==> src/rtl/phy_rx_link_ctrl_if.sv <==
// Lane-side bus of the PHY receive link controller: deframer bytes and strobes in,
// per-lane lock status, link status and registered payload strobes out.
interface phy_rx_link_ctrl_if #(
    parameter int unsigned NUM_LANES = 2
);
    logic [8*NUM_LANES-1:0] lane_byte;
    logic [NUM_LANES-1:0]   lane_stb;
    logic [NUM_LANES-1:0]   lane_err;
    logic [NUM_LANES-1:0]   lane_locked;
    logic                   link_up;
    logic                   path_en;
    logic [NUM_LANES-1:0]   data_stb;
    logic [8*NUM_LANES-1:0] data_byte;
    logic [7:0]             loss_cnt;

    modport master (
        output lane_byte, lane_stb, lane_err,
        input  lane_locked, link_up, path_en, data_stb, data_byte, loss_cnt
    );

    modport slave (
        input  lane_byte, lane_stb, lane_err,
        output lane_locked, link_up, path_en, data_stb, data_byte, loss_cnt
    );
endinterface

==> src/rtl/phy_rx_link_ctrl.sv <==
// Link bring-up for the two-lane PHY receive path: per-lane COM-hunting lock FSMs,
// a global link FSM gating the 8-to-32 converters, and a saturating lock-loss counter.
module phy_rx_link_ctrl #(
    parameter int unsigned NUM_LANES  = 2,
    parameter logic [7:0]  COM        = 8'hBC,
    parameter logic [7:0]  IDL        = 8'h7C,
    parameter int unsigned SYNC_COUNT = 4,
    parameter int unsigned LOSS_LIMIT = 3
) (
    input logic               clk,
    input logic               reset,
    input logic               retrain,
    phy_rx_link_ctrl_if.slave bus
);
    typedef enum logic {LANE_HUNT, LANE_LOCKED} lane_state_e;
    typedef enum logic {LINK_DOWN, LINK_UP}     link_state_e;

    localparam logic [3:0] SYNC_LAST = 4'(SYNC_COUNT - 1);
    localparam logic [3:0] LOSS_LAST = 4'(LOSS_LIMIT - 1);

    lane_state_e            lane_state_q [NUM_LANES];
    lane_state_e            lane_state_d [NUM_LANES];
    logic [3:0]             sync_cnt_q   [NUM_LANES];
    logic [3:0]             sync_cnt_d   [NUM_LANES];
    logic [3:0]             err_cnt_q    [NUM_LANES];
    logic [3:0]             err_cnt_d    [NUM_LANES];
    link_state_e            link_state_q, link_state_d;
    logic [NUM_LANES-1:0]   data_stb_q, data_stb_d;
    logic [8*NUM_LANES-1:0] data_byte_q, data_byte_d;
    logic [7:0]             loss_cnt_q, loss_cnt_d;

    logic [NUM_LANES-1:0]   is_com;
    logic [NUM_LANES-1:0]   is_idl;
    logic [NUM_LANES-1:0]   loss_evt;
    logic [NUM_LANES-1:0]   locked_now;
    logic [NUM_LANES-1:0]   locked_next;
    logic [8:0]             loss_sum;

    // Per-lane lock FSMs: state only moves on that lane's strobe, retrain overrides.
    always_comb begin
        // NOTE: every variable gets a default before any branch so no path leaves it
        // unassigned; otherwise synthesis infers a latch to hold the old value.
        is_com   = '0;
        is_idl   = '0;
        loss_evt = '0;
        data_stb_d  = '0;
        data_byte_d = bus.lane_byte;
        for (int i = 0; i < NUM_LANES; i++) begin
            lane_state_d[i] = lane_state_q[i];
            sync_cnt_d[i]   = sync_cnt_q[i];
            err_cnt_d[i]    = err_cnt_q[i];
            is_com[i] = (bus.lane_byte[8*i +: 8] == COM);
            is_idl[i] = (bus.lane_byte[8*i +: 8] == IDL);

            if (retrain) begin
                lane_state_d[i] = LANE_HUNT;
                sync_cnt_d[i]   = '0;
                err_cnt_d[i]    = '0;
            end else if (bus.lane_stb[i]) begin
                case (lane_state_q[i])
                    LANE_HUNT: begin
                        if (is_com[i] && !bus.lane_err[i]) begin
                            if (sync_cnt_q[i] == SYNC_LAST) begin
                                lane_state_d[i] = LANE_LOCKED;
                                sync_cnt_d[i]   = '0;
                            end else begin
                                sync_cnt_d[i] = sync_cnt_q[i] + 4'd1;
                            end
                        end else begin
                            sync_cnt_d[i] = '0;
                        end
                    end
                    LANE_LOCKED: begin
                        if (bus.lane_err[i]) begin
                            if (err_cnt_q[i] == LOSS_LAST) begin
                                lane_state_d[i] = LANE_HUNT;
                                err_cnt_d[i]    = '0;
                                loss_evt[i]     = 1'b1;
                            end else begin
                                err_cnt_d[i] = err_cnt_q[i] + 4'd1;
                            end
                        end else begin
                            err_cnt_d[i]  = '0;
                            data_stb_d[i] = !is_com[i] && !is_idl[i];
                        end
                    end
                    default: lane_state_d[i] = LANE_HUNT;
                endcase
            end
        end
    end

    // Link goes down on the same edge any lane drops; comes up one cycle after all are locked.
    always_comb begin
        locked_now  = '0;
        locked_next = '0;
        for (int i = 0; i < NUM_LANES; i++) begin
            locked_now[i]  = (lane_state_q[i] == LANE_LOCKED);
            locked_next[i] = (lane_state_d[i] == LANE_LOCKED);
        end

        link_state_d = link_state_q;
        if (!(&locked_next)) begin
            link_state_d = LINK_DOWN;
        end else if (link_state_q == LINK_DOWN && (&locked_now)) begin
            link_state_d = LINK_UP;
        end
    end

    always_comb begin
        loss_sum = {1'b0, loss_cnt_q};
        for (int i = 0; i < NUM_LANES; i++) begin
            loss_sum = loss_sum + {8'd0, loss_evt[i]};
        end
        loss_cnt_d = loss_sum[8] ? 8'hFF : loss_sum[7:0];
    end

    always_ff @(posedge clk) begin
        // NOTE: state registers use non-blocking assignment so every flop samples the
        // pre-edge values; blocking here would create order-dependent simulation races.
        if (reset) begin
            for (int i = 0; i < NUM_LANES; i++) begin
                lane_state_q[i] <= LANE_HUNT;
                sync_cnt_q[i]   <= '0;
                err_cnt_q[i]    <= '0;
            end
            link_state_q <= LINK_DOWN;
            data_stb_q   <= '0;
            data_byte_q  <= '0;
            loss_cnt_q   <= '0;
        end else begin
            for (int i = 0; i < NUM_LANES; i++) begin
                lane_state_q[i] <= lane_state_d[i];
                sync_cnt_q[i]   <= sync_cnt_d[i];
                err_cnt_q[i]    <= err_cnt_d[i];
            end
            link_state_q <= link_state_d;
            data_stb_q   <= data_stb_d;
            data_byte_q  <= data_byte_d;
            loss_cnt_q   <= loss_cnt_d;
        end
    end

    assign bus.lane_locked = locked_now;
    assign bus.link_up     = (link_state_q == LINK_UP);
    assign bus.path_en     = (link_state_q == LINK_UP);
    assign bus.data_stb    = data_stb_q;
    assign bus.data_byte   = data_byte_q;
    assign bus.loss_cnt    = loss_cnt_q;
endmodule

==> src/flat_wrapper.sv <==
// flat-port wrapper written by rule: the top's interface ports become plain ports
module phy_rx_link_ctrl_flat 
#(
    parameter int unsigned NUM_LANES  = 2,
    parameter logic [7:0]  COM        = 8'hBC,
    parameter logic [7:0]  IDL        = 8'h7C,
    parameter int unsigned SYNC_COUNT = 4,
    parameter int unsigned LOSS_LIMIT = 3
)
  (clk, reset, retrain, bus_lane_byte, bus_lane_stb, bus_lane_err, bus_lane_locked, bus_link_up, bus_path_en, bus_data_stb, bus_data_byte, bus_loss_cnt);
  phy_rx_link_ctrl_if #(.NUM_LANES(NUM_LANES)) bus_i ();
  input logic clk;
  input logic reset;
  input logic retrain;
  input wire logic [$bits(bus_i.lane_byte)-1:0] bus_lane_byte;
  input wire logic [$bits(bus_i.lane_stb)-1:0] bus_lane_stb;
  input wire logic [$bits(bus_i.lane_err)-1:0] bus_lane_err;
  output wire logic [$bits(bus_i.lane_locked)-1:0] bus_lane_locked;
  output wire logic [$bits(bus_i.link_up)-1:0] bus_link_up;
  output wire logic [$bits(bus_i.path_en)-1:0] bus_path_en;
  output wire logic [$bits(bus_i.data_stb)-1:0] bus_data_stb;
  output wire logic [$bits(bus_i.data_byte)-1:0] bus_data_byte;
  output wire logic [$bits(bus_i.loss_cnt)-1:0] bus_loss_cnt;
  assign bus_i.lane_byte = bus_lane_byte;
  assign bus_i.lane_stb = bus_lane_stb;
  assign bus_i.lane_err = bus_lane_err;
  assign bus_lane_locked = bus_i.lane_locked;
  assign bus_link_up = bus_i.link_up;
  assign bus_path_en = bus_i.path_en;
  assign bus_data_stb = bus_i.data_stb;
  assign bus_data_byte = bus_i.data_byte;
  assign bus_loss_cnt = bus_i.loss_cnt;
  phy_rx_link_ctrl #(.NUM_LANES(NUM_LANES), .COM(COM), .IDL(IDL), .SYNC_COUNT(SYNC_COUNT), .LOSS_LIMIT(LOSS_LIMIT)) u_core (.clk(clk), .reset(reset), .retrain(retrain), .bus(bus_i));
endmodule
==> config.mk <==
export PLATFORM = ihp-sg13g2
export DESIGN_NAME = phy_rx_link_ctrl_flat
export DESIGN_NICKNAME = d
export VERILOG_FILES = /design/src/rtl/phy_rx_link_ctrl_if.sv /design/src/rtl/phy_rx_link_ctrl.sv /design/src/flat_wrapper.sv
export SDC_FILE = /design/constraint.sdc
export NUM_CORES = 1
export LEC_CHECK = 0
export ABC_CLOCK_PERIOD_IN_PS = 3500
export BUFFER_PORTS_ARGS = -buffer_cell sg13g2_buf_2
export CORE_ASPECT_RATIO = 0.75
export CORE_MARGIN = 20
export CORE_UTILIZATION = 46
export DETAILED_ROUTE_END_ITERATION = 10
export GPL_TIMING_DRIVEN = 0
export PLACE_DENSITY = 0.7
export SYNTH_ARGS = -nofsm -noshare
export SYNTH_HDL_FRONTEND = slang
export SYNTH_SLANG_ARGS = --single-unit
==> constraint.sdc <==
create_clock -name clk -period 3.5 [get_ports clk]
set_input_delay 0.7 -clock clk [delete_from_list [all_inputs] [get_ports clk]]
set_output_delay 0.7 -clock clk [all_outputs]
set_load 0.02 [all_outputs]
## Yosys cells after proc, flatten, opt, wreduce, memory -nomap -nowiden

Memory sizes are Yosys's and may differ from the RTL's.
Cells that the tools add are included.

- Register bits after elaboration: 27
- Bits in writable memories: 18
- Input bits: 23
- Output and inout port bits: 30
- Logic and storage cells: 104
- Memories: 3

- Add/sub/neg operators: 6
- Eq/ne operators: 8
- Mux-type cells: 54
- Bitwise gates (word level): 12
- Reductions and logical operators: 16

Memories:

| name | words | bits a word | rd ports | clocked after memory_dff | wr ports | line | text |
|---|---|---|---|---|---|---|---|
| u_core.err_cnt_q | 2 | 4 | 2 | 0 | 2 | phy_rx_link_ctrl.sv:25 | `logic [3:0] err_cnt_q [NUM_LANES];` |
| u_core.sync_cnt_q | 2 | 4 | 2 | 0 | 2 | phy_rx_link_ctrl.sv:23 | `logic [3:0] sync_cnt_q [NUM_LANES];` |
| u_core.lane_state_q | 2 | 1 | 2 | 0 | 2 | phy_rx_link_ctrl.sv:21 | `lane_state_e lane_state_q [NUM_LANES];` |

Operators with widths:

| cell | number |
|---|---|
| two-way mux 4 bit | 24 |
| two-way mux 1 bit | 27 |
| adder 4 x 1 -> 4 bit, second input constant | 4 |
| == test 4 x 2 -> 1 bit, second input constant | 4 |
| == test 8 x 7 -> 1 bit, second input constant | 2 |
| == test 8 bit, second input constant | 2 |
| OR reduction 5 bit | 2 |
| adder 8 x 1 -> 9 bit | 1 |
| adder 9 x 1 -> 9 bit | 1 |
| two-way mux 8 bit | 1 |
| zero test 1 bit | 6 |
| inverter 1 bit | 6 |
| OR 1 bit | 6 |
| logical AND 1 bit | 5 |
| one-hot mux 1 bit (2 select lines) | 2 |
| AND reduction 2 bit | 2 |
| OR reduction 2 bit | 1 |

## Logic depth before layout (Yosys ltp)

- Depth in word-level cells: 9
- Depth in mapped cells: 6
- Gate-level depth less buffers: 5

## Least setup slack after synthesis

OpenSTA, ideal clock, no wires.

- Path type: input to register
- From: in bus_lane_byte[2]
- To: reg u_core.link_state_q, in the netlist u_core.bus.link_up
- Setup time: 0.135 ns
- Arrival time: 1.464 ns
- Required time: 3.365 ns
- Setup slack: 1.901 ns
- Stages: 5
- Path buffers: 0
- Cell sequence: nor2b_1 nand4_1 nor4_1 o21ai_1 nor4_2

- Cells in the longest elaborated chain, start to end: 9

RTL lines:

| what | line | text |
|---|---|---|
| from (decl) | flat_wrapper.sv:15 | `input wire logic [$bits(bus_i.lane_byte)-1:0] bus_lane_byte;` |
| == test 8 bit | phy_rx_link_ctrl.sv:52 | `is_com[i] = (bus.lane_byte[8*i +: 8] == COM);` |
| logical AND 1 bit | phy_rx_link_ctrl.sv:62 | `if (is_com[i] && !bus.lane_err[i]) begin` |
| two-way mux 1 bit | phy_rx_link_ctrl.sv:62 |  |
| one-hot mux 1 bit (2 select lines) | phy_rx_link_ctrl.sv:60 | `case (lane_state_q[i])` |
| two-way mux 1 bit | phy_rx_link_ctrl.sv:59 | `end else if (bus.lane_stb[i]) begin` |
| two-way mux 1 bit | phy_rx_link_ctrl.sv:55 | `if (retrain) begin` |
| AND reduction 2 bit | phy_rx_link_ctrl.sv:103 | `if (!(&locked_next)) begin` |
| inverter 1 bit (no source line) | - |  |
| OR reduction 2 bit (no source line) | - |  |
| to (signal assigned) | phy_rx_link_ctrl.sv:137 | `link_state_q <= link_state_d;` |
| to (decl) | phy_rx_link_ctrl.sv:27 | `link_state_e link_state_q, link_state_d;` |

Every way passes these cells.
A chain may end at the register's enable or synchronous reset.

## Worst setup path after layout

- From: in bus_lane_err[1]
- To: reg u_core.loss_cnt_q[5], in the netlist u_core.bus.loss_cnt[5]

- Cells in the longest elaborated chain, start to end: 6

RTL lines:

| what | line | text |
|---|---|---|
| from (decl) | flat_wrapper.sv:17 | `input wire logic [$bits(bus_i.lane_err)-1:0] bus_lane_err;` |
| two-way mux 1 bit | phy_rx_link_ctrl.sv:74 | `if (bus.lane_err[i]) begin` |
| two-way mux 1 bit | phy_rx_link_ctrl.sv:60 |  |
| two-way mux 1 bit | phy_rx_link_ctrl.sv:59 |  |
| two-way mux 1 bit | phy_rx_link_ctrl.sv:55 |  |
| adder 9 x 1 -> 9 bit | phy_rx_link_ctrl.sv:113 | `loss_sum = loss_sum + {8'd0, loss_evt[i]};` |
| two-way mux 8 bit | phy_rx_link_ctrl.sv:115 | `loss_cnt_d = loss_sum[8] ? 8'hFF : loss_sum[7:0];` |
| to (signal assigned) | phy_rx_link_ctrl.sv:140 | `loss_cnt_q <= loss_cnt_d;` |
| to (decl) | phy_rx_link_ctrl.sv:30 | `logic [7:0] loss_cnt_q, loss_cnt_d;` |

Every way passes these cells.

==> flow_summary.ini <==
[logic_synthesis]
synth_warnings = 1
synth_top_area_share = 0.527
syn_area_um2 = 4180
syn-instance-count = 249
syn_area_per_cell_um2 = 16.8
yosys.area.top_type = dfrbpq_1
synth-seq-cells = 45
synth_flop_cell = dfrbpq_1
synthTopCellsByArea = dfrbpq_1 (53%), nor2b_1 (5.2%), a21oi_1 (4.1%), o21ai_1 (4.1%), nor2_1 (3.3%)
synth_cell_types = 35
seq_area_frac_synth = 0.527

[sta]
setup_viol_count_final = 0
fin_setup_tns_ns = 0
hold_viol_final = 0
drv_fanout = 0
fmax_mhz = 563
worst_slack_ns = 1.72
period_share = 0.508
rsz0062_at_grt = no
fin_crit_ns = 1.78
timing.final.max_slew_violations = 0
worst_pin_slew_ns = 0.360
max-slew-margin-rel = 0.856
fin_worst_skew_ns = 0.00524
whs_ns = 0.325

[cells_and_area]
fin_nets = 385
fin_util = 0.594
mostFrequentLayoutCells = buf_2 (51), dfrbpq_1 (45), tiehi (45)
num-fill-cells = 493
final_common_cell = buf_2
diodes = 0
drive_gt1_frac = 0.204
area_growth_pct = 23.4

[cts]
clockBufferDepth = 2
cts_setup_buffers = 0
clock-sinks = 45
hold_buffers = 0
path_clk_slew_ns = 0.04
cts_root_buf = buf_4
numCtsBuffers = 9
h-tree-depth = 3
insertion_delay_ns = 0.23
cts_resized = 0
tritoncts = built

[floorplan]
die-area_um2 = 18400
io_pins = 53
die_h_um = 123
coreArea_um2 = 8690
start_util = 0.481
die_x_um = 150
n_tap_cell = 0
rows = 21

[setup_path]
cp-end-kind = flop
cp_slowest_cell = nor3_2
path_cells = buf_2 -> and3_2 -> nand3_1 -> buf_4 -> buf_1 -> nor3_2 -> o21ai_1 -> a221oi_1
worstPathMaxFanout = 8
crit_arrival_ns = 1.87
r2r_setup_slack_ns = 2.02
cp.buffers_inverters = 3
max_stage_delay_ns = 0.25
path_class = primary input to flop
cp.required_ns = 3.59
critical_path.top_delay_family = simple AND/OR/NAND/NOR gates
crit_path_start_kind = primary input

[flow_run]
cap_violations = 0

[detailed_routing]
drt-wirelength-per-cell_um = 21.1
post-route-drc-count = 0
viasPerCell = 5.33
num_vias = 1933
first_pass_iters = 4
wirelength_um = 7670
drtIter0Drc = 76
ant_nets = 0

[hold_path]
hold_path_class = flop to flop

[global_route]
grt_pass1_vias = 2000
grtUsagemetal3 = 0.103
grt_pass1_wl_um = 12100
grt_max_degree = 9
track_usage = 0.0584
global_route.overflow_total = 0
antenna_found_initial = 0
grt-busiest-layer = Metal2
use_metal4 = 0
grtUsagemetal2 = 0.134

[power_and_ir_drop]
peakVddDrop_mv = 5.78
cellPowerDensity_nw_per_um2 = 187
p_leak_nw = 238
total_power_mw = 0.964

[placed_design]
pre_cts_slack_ns = 1.51
gp_congestion = 0.469
portBuffers = 51
dp_hpwl_um = 6160

[run_status]
status = finished, final reports clean
[synthesized netlist by cell type, types with 2 or more instances]
cell type	n
dfrbpq_1	45
nor2_2	2
nand2_1	10
nand4_1	6
xnor2_1	3
buf_1	6
and3_2	2
nor2b_1	24
a22oi_1	4
inv_1	11
a21oi_1	19
and2_1	9
nand2b_1	5
nor3_2	2
nand3b_1	5
a21o_1	4
or3_1	2
nor4_1	5
or4_1	2
or2_1	5
buf_4	2
nor4_2	2
and3_1	6
nor3_1	8
mux2_1	2
o21ai_1	19
a221oi_1	2
nor2_1	19
nand3_1	12
[worst register-to-register path, delay by kind of cell, from the launching register on]
family	cells	stage delay [ns]
AOI/OAI and AO/OA	2	0.27
buffers and inverters	2	0.26
DFF	1	0.26
and+or+nand+nor	3	0.56
[cell type report]
cell class / instances / area (um^2) / share of cell area
sequential: 45 / 2200 / 0.427
multi-input combinational: 184 / 1840 / 0.356
timing repair buffer: 58 / 513 / 0.0995
tie: 45 / 327 / 0.0633
clock buffer: 9 / 131 / 0.0253
buffer: 8 / 72.6 / 0.0141
inverter: 11 / 59.9 / 0.0116
clock inverter: 3 / 16.3 / 0.00316
[final timing paths]
| kind | endpoint | depth (start not counted) | from |
|---|---|---|---|
| hold reg to reg | u_core.sync_cnt_q[0][7]$_SDFFE_PP0P_ | 2 | u_core.sync_cnt_q[0][7]$_SDFFE_PP0P_ |
| setup / recovery | u_core.bus.loss_cnt[5]$_SDFF_PP0_ | 8 | bus_lane_err[1] |
| setup reg to reg | u_core.bus.loss_cnt[5]$_SDFF_PP0_ | 7 | u_core.lane_state_q[0][1]$_SDFF_PP0_ |
| hold / removal | u_core.sync_cnt_q[0][7]$_SDFFE_PP0P_ | 2 | u_core.sync_cnt_q[0][7]$_SDFFE_PP0P_ |
[metrics by stage]
step           cells  area (um^2)
6_report         363         5160
5_1_grt          363         5160
4_1_cts          363         5160
3_5_place_dp     351         5010
3_3_place_gp     344         4960
2_1_floorplan    293         4500
[where the power goes]
part           internal [mW]  switching (mW)  total, mW
registers              0.702         0.00117      0.703
logic                 0.0191          0.0291     0.0482
clock network         0.0971           0.116      0.213
total                  0.818           0.146      0.964
[routing by layer]
| metal | wire length, um | vias to the layer above |
|---|---|---|
| Metal1 | - | 1086 |
| Metal2 | 3800 | 822 |
| Metal3 | 3730 | 25 |
| Metal5 | 0 | - |
| Metal4 | 131 | 0 |
[registers in the layout, indices dropped and copies added, names as in the netlist]
register and flops:
u_core.lane_state_q 2, u_core.bus.loss_cnt 8, u_core.err_cnt_q 8, u_core.bus.data_stb 2, u_core.bus.link_up 1, u_core.bus.data_byte 16
u_core.sync_cnt_q 8
[kinds of logic after synthesis]
family          count (synthesis)  share of synthesized area
flops                          45                      0.527
simple gates                  130                      0.305
other cells                     1                    0.00174
compound gates                 49                      0.115
xor+xnor                        3                     0.0104
buf+inv                        19                     0.0317
mux                             2                    0.00868
No activity file was read; power rests on OpenSTA's default activity.
